===== config.mk =====
export PLATFORM = ihp-sg13g2
export DESIGN_NAME = alu_arbiter
export DESIGN_NICKNAME = d
export VERILOG_FILES = /design/src/rtl/alu_arbiter.sv
export SDC_FILE = /design/constraint.sdc
export NUM_CORES = 1
export LEC_CHECK = 0
export ABC_CLOCK_PERIOD_IN_PS = 5030
export BUFFER_PORTS_ARGS = -buffer_cell sg13g2_buf_1
export CAP_MARGIN = 20
export CORE_MARGIN = 24
export CORE_UTILIZATION = 50
export CTS_BUF_LIST = sg13g2_buf_8
export DETAILED_ROUTE_END_ITERATION = 8
export PLACE_DENSITY = 0.86
export SLEW_MARGIN = 20
export SYNTH_ARGS = -nofsm -noshare
export SYNTH_HDL_FRONTEND = slang
export SYNTH_SLANG_ARGS = --single-unit

===== constraint.sdc =====
create_clock -name clk -period 5.03 [get_ports clk]
set_input_delay 0.7545 -clock clk [delete_from_list [all_inputs] [get_ports clk]]
set_output_delay 0.7545 -clock clk [all_outputs]
set_load 0.01 [all_outputs]

===== src/rtl/alu_arbiter.sv =====
// alu_arbiter: shares one combinational ALU between two requesters.
// Each requester has a valid/ready request port and a valid/ready response
// port. Round-robin arbitration picks a winner. The winner's operands are
// latched and presented to the ALU for one cycle. ALUOut/NFlag are captured
// and held for the granted requester until it consumes them. The block also
// owns the flag register that feeds the ALU Flag input.
module alu_arbiter #(
   parameter int          WIDTH     = 32,
   parameter logic [31:0] FLAG_INIT = 32'b0
) (
   input  logic             clk,
   input  logic             reset,
   // request port 0
   input  logic             req0_valid,
   output logic             req0_ready,
   input  logic [WIDTH-1:0] req0_x,
   input  logic [WIDTH-1:0] req0_y,
   input  logic [2:0]       req0_op,
   input  logic [5:0]       req0_shamt,
   // request port 1
   input  logic             req1_valid,
   output logic             req1_ready,
   input  logic [WIDTH-1:0] req1_x,
   input  logic [WIDTH-1:0] req1_y,
   input  logic [2:0]       req1_op,
   input  logic [5:0]       req1_shamt,
   // response ports (shared data, per-port valid/ready)
   output logic             rsp0_valid,
   input  logic             rsp0_ready,
   output logic             rsp1_valid,
   input  logic             rsp1_ready,
   output logic [WIDTH-1:0] rsp_out,
   output logic [31:0]      rsp_nflag,
   // ALU drive
   output logic [WIDTH-1:0] alu_x,
   output logic [WIDTH-1:0] alu_y,
   output logic [2:0]       alu_op,
   output logic [5:0]       alu_shamt,
   output logic [31:0]      alu_flag,
   // ALU results (combinational)
   input  logic [WIDTH-1:0] alu_out,
   input  logic [31:0]      alu_nflag
);

   typedef enum logic [1:0] {
      IDLE = 2'd0,
      EXEC = 2'd1,
      RESP = 2'd2
   } state_t;

   state_t           state;
   state_t           state_next;

   logic             last_gnt;   // requester served most recently
   logic             gnt;        // requester owning the current operation
   logic             win;        // arbitration result for this cycle
   logic             any_valid;
   logic             accept;

   logic [WIDTH-1:0] x_q;
   logic [WIDTH-1:0] y_q;
   logic [2:0]       op_q;
   logic [5:0]       shamt_q;
   logic [31:0]      flag_q;

   // Round-robin choice: a lone requester wins; on a tie the requester not
   // served last time wins.
   always_comb begin
      any_valid = req0_valid | req1_valid;
      if (req0_valid && req1_valid) begin
         win = ~last_gnt;
      end else begin
         win = req1_valid;
      end
   end

   // Next-state and handshake outputs; ready is offered only in IDLE.
   always_comb begin
      // NOTE: every output of this block gets a default first, so no path
      // leaves a signal unassigned and no latch is inferred.
      state_next = state;
      req0_ready = 1'b0;
      req1_ready = 1'b0;
      rsp0_valid = 1'b0;
      rsp1_valid = 1'b0;
      accept     = 1'b0;
      case (state)
         IDLE: begin
            req0_ready = req0_valid & ~win;
            req1_ready = req1_valid &  win;
            if (any_valid) begin
               accept     = 1'b1;
               state_next = EXEC;
            end
         end
         EXEC: begin
            state_next = RESP;
         end
         RESP: begin
            rsp0_valid = ~gnt;
            rsp1_valid =  gnt;
            // Only the granted port's ready can retire the response.
            if (gnt ? rsp1_ready : rsp0_ready) begin
               state_next = IDLE;
            end
         end
         default: begin
            state_next = IDLE;
         end
      endcase
   end

   // FSM state register.
   always_ff @(posedge clk or posedge reset) begin
      // NOTE: state registers use non-blocking assignments so every flop
      // samples pre-edge values regardless of block evaluation order.
      if (reset) begin
         state <= IDLE;
      end else begin
         state <= state_next;
      end
   end

   // Latch the winner's operands and record the grant on acceptance.
   always_ff @(posedge clk or posedge reset) begin
      if (reset) begin
         last_gnt <= 1'b1;   // requester 0 wins the first tie
         gnt      <= 1'b0;
         x_q      <= '0;
         y_q      <= '0;
         op_q     <= '0;
         shamt_q  <= '0;
      end else if (accept) begin
         last_gnt <= win;
         gnt      <= win;
         x_q      <= win ? req1_x     : req0_x;
         y_q      <= win ? req1_y     : req0_y;
         op_q     <= win ? req1_op    : req0_op;
         shamt_q  <= win ? req1_shamt : req0_shamt;
      end
   end

   // Capture the ALU result and update the flag register at the end of EXEC.
   always_ff @(posedge clk or posedge reset) begin
      if (reset) begin
         rsp_out   <= '0;
         rsp_nflag <= '0;
         flag_q    <= FLAG_INIT;
      end else if (state == EXEC) begin
         rsp_out   <= alu_out;
         rsp_nflag <= alu_nflag;
         flag_q    <= alu_nflag;
      end
   end

   // The ALU always sees the operand registers; values pass through unchanged.
   always_comb begin
      alu_x     = x_q;
      alu_y     = y_q;
      alu_op    = op_q;
      alu_shamt = shamt_q;
      alu_flag  = flag_q;
   end

endmodule


==> summary.txt, run 1 <==
Status
  – Status: complete, but fails checks
  – Failing checks: fanout limit

Timing
  – RSZ-0062 raised after global routing: no
  – Final min period: about 2300 ps
  – Final setup TNS: 0 ps
  – Fin. Hold Viols: 0
  – Slew margin rel.: 90.06%
  – Fin crit share: between 40% and 50%
  – Achievable Freq: around 430 MHz
  – Hold_ws: between 200 and 300 ps
  – Slew Limit Fails: 0
  – Least-Margin Pin Slew: around 250 ps
  – Max-fanout violation count: 1
  – # setup viols final: 0
  – Clock Skew: approximately 17 ps

Worst setup path
  – Crit path DAT: 1570 ps
  – CP Class: input pin to output port
  – Critical Path Fanout Max: 6
  – Crit. End Element: output port
  – Required @ worst endpoint: about 4300 ps
  – Worst setup SP type: input pin

Run
  – Max Cap Viol: 0

Logic synthesis
  – Ys flop type: dfrbpq_1
  – Most frequent cells after synthesis: dfrbpq_1 (141), nand4_1 (130), o21ai_1 (73)
  – Syn Nets: 849
  – Synth cell types: 26
  – Synth Register Bits: roughly 140
  – Mean Syn Cell Area: 20.36 um2
  – Syn Inst Count: 633
  – Yosys top cell by area: dfrbpq_1
  – Seq/Total Area, Yosys: 53.61%
  – Netlist Area Pre-Place: 12,890 um2
  – Post-synth top area share: 53.61%
  – Synth warnings: 1
  – Most frequent cell after synthesis: dfrbpq_1
  – Top cells by area, synth: dfrbpq_1 (54%), nand4_1 (11%), mux2_1 (9.2%), o21ai_1 (5.1%), nand3_1 (4.6%)

Floorplanning
  – Row cnt: 41
  – Full die area: between 40,000 and 50,000 um2
  – IO Pins: around 400
  – Die W: 208.5 um
  – Starting density of the core: about half
  – Core region area: 24,850 um2
  – Die height: about 210 um
  – # Taps: 0

Placement
  – Placed instance area: between 10,000 and 15,000 um2
  – Number of port buffers: between 300 and 400
  – RD Place Congestion: 0.6338
  – Hpwl dp: 31,430 um

Power
  – Worst vdd ir: ~3.4 mV
  – LEAKAGE: around 660 nW
  – Power Dens Cells: ~320 nW/um2
  – Total power: about 5.2 mW

Clock network
  – Clock slew seen by the registers of the worst setup and hold paths: approximately 20 ps
  – Clock Tree Root: buf_8
  – Number of post-CTS setup repair buffers: 0
  – Clock Latency Late Sink: approximately 310 ps
  – Number of gates resized after cts: 0
  – CTS H-tree lvls: 5
  – Num CTS Buffers: approximately 50
  – CTS tree: built
  – Clock Sinks: roughly 140
  – Cts hold-fix bufs: 0
  – Clock Tree Buf Depth: 3

Route
  – DRT antenna net count: 0
  – Iteration-0 DRC Markers: approximately 470
  – Vias per Instance: slightly above 6
  – Vias post-DR: just under 7,000
  – DRC viols: 0
  – Initial DRT Pass Iterations: 5
  – Wirelength per Cell: around 35 um
  – Routed wire length: 38,980 um

Cells and area
  – Area growth, synth to finish: 25.75%
  – Nets: between 1,000 and 1,500
  – Final Util: 65.22%
  – Ratio of cells with drive above 1 in the final layout: between 5 and 6%
  – Fin area: roughly 16,000 um2
  – Ant. Diodes: 0

Global routing
  – Number of global-route vias before repair: roughly 7,000
  – Initial antenna violation count: 0
  – First-pass GRT wire length: approximately 55,000 um
  – Largest net degree at the start of global routing: 17
  – Total grt overflow: 0
  – Total GRT Usage: a little under an eighth

Min path
  – Min-Delay Path Class: flop to flop
[cells in the final DEF, fill, tap and decap left out, types with 2 or more instances in the layout]
| cell type | synthesis | final |
|---|---|---|
| a221oi_1 | 8 | 8 |
| nor2_1 | 3 | 3 |
| inv_1 | 12 | 25 |
| buf_8 | 24 | 49 |
| buf_1 | 34 | 509 |
| a22oi_1 | 8 | 8 |
| nor2_2 | 2 | 2 |
| a21o_1 | 2 | 2 |
| mux2_1 | 65 | 65 |
| dfrbpq_1 | 141 | 141 |
| and2_1 | 8 | 8 |
| nand3_1 | 65 | 65 |
| nand2b_1 | 2 | 2 |
| o21ai_1 | 73 | 73 |
| nand4_1 | 130 | 130 |
| or2_1 | 2 | 2 |
[cells by family (layout without fill, tap and decap cells)]
group / count (synthesis) / count (layout) / share of synthesized area [%]
multiplexers: 65 / 65 / 9.153
buffers and inverters: 118 / 584 / 13.00
AND/OR/NAND/NOR: 218 / 218 / 17.33
flip-flops: 141 / 141 / 53.61
AO/OA/AOI/OAI: 91 / 91 / 6.911
[registers in the layout, summed over array words and instances (netlist names), 2 cells and up]
name,cells
alu_flag,32
alu_shamt,6
rsp_out,32
state,2
alu_op,3
alu_y,32
alu_x,32
[cell type report]
cell class | instances | area, um2
clock buffers | 49 | 1156
multi-input cells | 374 | 4304
flip-flops and latches | 141 | 6907
repair buffers | 509 | 3694
clock inverters | 13 | 70.76
inverters | 13 | 72.58
fillers | 1161 | 8642
[metal layers]
layer / part of all wire, % / wire [um] / vias to the layer above / track usage (%)
Metal3: 51 / 19880 / 244 / 20.23
Metal1: - / - / 3375 / -
Metal5: 0 / 0 / - / 0
Metal2: 46 / 17750 / 3182 / 26.04
Metal4: 3.5 / 1345 / 0 / 0.1742
[stage by stage]
stage	instances	setup slack, ps
3_5_place_dp	1037	2576
4_1_cts	1099	2686
6_report	1099	2706
2_1_floorplan	633	1662
3_3_place_gp	1037	2663
5_1_grt	1099	2616
[worst max-delay path, cell delays in order]
cell and delay, ps:
buf_1 160, buf_1 160, buf_1 160, nor2b_1 170, nor3_2 60, buf_1 100
[power breakdown]
part | internal, mW | switching [mW]
Combinational | 0.669 | 0.953
Sequential | 2.29 | 0.218
Clock | 0.720 | 0.377
Total | 3.68 | 1.55
[final timing paths]
| check | startpoint | end | slack (ps) | cells after the start |
|---|---|---|---|---|
| worst max register to register | state[1] | alu_y[28] | 3230 | 9 |
| worst max-delay path | req0_valid | req1_ready | 2710 | 6 |
| worst min register to register | alu_x[26] | alu_x[26] | 300 | 2 |
| max in group asynchronous | reset | alu_y[11] | 3010 | 7 |
| min in group asynchronous | reset | rsp_out[13] | 720 | 2 |
| worst min-delay path | alu_x[26] | alu_x[26] | 300 | 2 |
Note: power is estimated with default switching activity, not from simulation.
==> run 2: changes to the inputs <==
Settings changed: ABC_CLOCK_PERIOD_IN_PS 5030 to 2400, CORE_UTILIZATION 50 to 49, PLACE_DENSITY 0.86 to 0.84.
Clock period 5.03 ns to 2.4 ns, I/O delays scaled along.
==> summary.txt, run 2 (synthesis gave the netlist of run 1 again) <==
Route
  – Initial DRT Pass Iterations: 5 (unchanged)
  – Metal3 wire len: 20,660 um (was 19,880 um)
  – DRT antenna net count: 0 (unchanged)
  – Metal2 wire length: 17,680 um (was 17,750 um)
  – DRC viols: 0 (unchanged)
  – DR WL Metal4: 1347 um (was 1345 um)
  – Iteration-0 DRC Markers: 394 (was 466)
  – Vias per Instance: 6.298 (was 6.188)
  – Routed wire length: 39,760 um (was 38,980 um)
  – Vias post-DR: 6,966 (was 6,801)
  – Max layer used: Metal5 (was Metal4)
  – Wirelength per Cell: 35.95 um (was 35.47 um)

Global routing
  – Total grt overflow: 0 (unchanged)
  – Number of global-route vias before repair: 7,257 (was 6,968)
  – First-pass GRT wire length: 57,870 um (was 55,170 um)
  – Initial antenna violation count: 0 (unchanged)
  – Largest net degree at the start of global routing: 17 (unchanged)
  – Total GRT Usage: 11.72% (was 11.47%)

Cells and area
  – Ant. Diodes: 0 (unchanged)
  – Nets: 1,311 (was 1,304)
  – Area growth, synth to finish: 26.22% (was 25.75%)
  – Fill count: 1,248 (was 1,161)
  – Ratio of cells with drive above 1 in the final layout: 5.515% (was 5.096%)
  – Final Util: 63.33% (was 65.22%)
  – Leading cell type in the layout, fill and taps excluded: buf_1 (unchanged)
  – Commonest non-fill, non-tap cells in the layout: buf_1 (512), dfrbpq_1 (141), nand4_1 (130) (was buf_1 (509), dfrbpq_1 (141), nand4_1 (130))
  – Fin area: 16,260 um2 (was 16,200 um2)

Timing
  – Final setup TNS: 0 ps (unchanged)
  – Final min period: approximately 1500 ps
  – RSZ-0062 raised after global routing: no (unchanged)
  – Clock Skew: 6.012 ps (was 17.22 ps)
  – Fin. Hold Viols: 0 (unchanged)
  – Achievable Freq: 649.1 MHz
  – Fin crit share: about 64%
  – Max-fanout violation count: 1 (unchanged)
  – Slew Limit Fails: 0 (unchanged)
  – Least-Margin Pin Slew: 263.2 ps (was 249.2 ps)
  – Slew margin rel.: 89.51% (was 90.06%)
  – # setup viols final: 0 (unchanged)

Min path
  – Min-Delay Path Class: input pin to flop (was flop to flop)
  – Hold Crit Start: req0_x[29] (was alu_x[26])
  – WHS Path Cells: 3 (was 2)
  – Hold endpoint: alu_x[29] (was alu_x[26])

Clock network
  – Clock Latency Late Sink: 310 ps (about the same)
  – Number of post-CTS setup repair buffers: 0 (unchanged)
  – Clock Tree Root: buf_8 (unchanged)
  – CTS tree: built (unchanged)
  – CTS H-tree lvls: 5 (unchanged)
  – Num CTS Buffers: 49 (unchanged)
  – Number of gates resized after cts: 0 (unchanged)
  – Clock slew seen by the registers of the worst setup and hold paths: 30 ps (was 20 ps)
  – Clock Sinks: 141 (unchanged)
  – Cts hold-fix bufs: 0 (unchanged)
  – Clock Tree Buf Depth: 3 (unchanged)

Floorplanning
  – Die height: 210.2 um (was 208.5 um)
  – Row cnt: 42 (was 41)
  – Full die area: 44,170 um2 (was 43,490 um2)
  – IO Pins: 389 (unchanged)
  – # Taps: 0 (unchanged)
  – Core region area: 25,680 um2 (was 24,850 um2)
  – Starting density of the core: 50.18% (was 51.86%)
  – Die W: 210.2 um (was 208.5 um)

Placement
  – RD Place Congestion: 0.6568 (was 0.6338)
  – Placed instance area: 15,040 um2 (was 14,980 um2)
  – Hpwl dp: 32,080 um (was 31,430 um)
  – Number of port buffers: 388 (unchanged)

Worst setup path
  – Worst setup SP type: flop (was input pin)
  – Slowest cell on the critical path: dfrbpq_1 (was nor2b_1)
  – CP max stage delay: 210 ps (was 170 ps)
  – R2r worst-path depth: 7 (was 9)
  – CP Class: flop to output port (was input pin to output port)
  – Required @ worst endpoint: 2040 ps (was 4280 ps)
  – Crit path DAT: 1180 ps (was 1570 ps)
  – Crit. End Element: output port (unchanged)
  – FF-to-FF setup slack: 990 ps (was 3230 ps)
  – Critical Path Fanout Max: 8 (was 6)
  – Origin of the critical flop-to-flop path: state[1] (unchanged)
  – RR Endpoint: alu_y[28] (unchanged)
  – Cell breakdown of the critical path: or2_1 -> buf_2 -> nor3_2 -> buf_1 (was buf_1 -> buf_1 -> buf_1 -> nor2b_1 -> nor3_2 -> buf_1)

Power
  – LEAKAGE: 701.7 nW (was 655.1 nW)
  – Worst vdd ir: 10.50 mV (was 3.396 mV)
  – Power Dens Cells: 676.4 nW/um2 (was 322.6 nW/um2)
  – Total power: 11.00 mW (was 5.227 mW)

Status
  – Failing checks: fanout limit (unchanged)
  – Status: complete, but fails checks (unchanged)

Run
  – Max Cap Viol: 0 (unchanged)
==> run 2: worst max-delay path by stage <==
| stage | startpoint | end | cells after the start |
|---|---|---|---|
| 2_1_floorplan | reset | alu_flag[0] | 1 |
| 3_3_place_gp | req0_valid | alu_x[31] | 7 |
| 3_5_place_dp | req0_valid | alu_x[15] | 7 |
| 4_1_cts | state[1] | req1_ready | 4 |
| 5_1_grt | state[1] | req1_ready | 4 |
| 6_report | state[1] | req1_ready | 4 |
==> run 2: layout make-up <==
class	count	area, um2	area share [%]
timing repair buffer	516	3752	23.07
inverter	13	74.39	0.4574
clock inverter	13	70.76	0.4351
clock buffer	49	1156	7.106
multi-input combinational	374	4304	26.46
sequential	141	6907	42.47
==> run 2: metal layers <==
layer   GRT usage, %  vias up
Metal1             -     3389
Metal2         25.66     3322
Metal5             0        -
Metal3         21.30      249
Metal4        0.3151        6
==> run 2: metrics by stage <==
| step | hold slack [ps] | worst slack [ps] | instances |
|---|---|---|---|
| 2_1_floorplan | 298.7 | 603.0 | 633 |
| 6_report | 231.7 | 859.5 | 1106 |
| 3_3_place_gp | 284.6 | 888.6 | 1044 |
| 5_1_grt | 204.7 | 741.0 | 1106 |
| 3_5_place_dp | 288.9 | 846.6 | 1044 |
| 4_1_cts | 214.8 | 824.9 | 1106 |
==> run 2: where the power goes <==
group          internal [mW]  total [mW]  switching [mW]
sequential              4.80        5.24           0.445
clock                   1.51        2.29           0.783
combinational           1.42        3.46            2.04
==> run 2: critical path, delay by kind of cell (launching register included) <==
family | cells | cell delay (ps)
AND/OR/NAND/NOR | 2 | 360
buffers and inverters | 2 | 320
flip-flops | 1 | 210
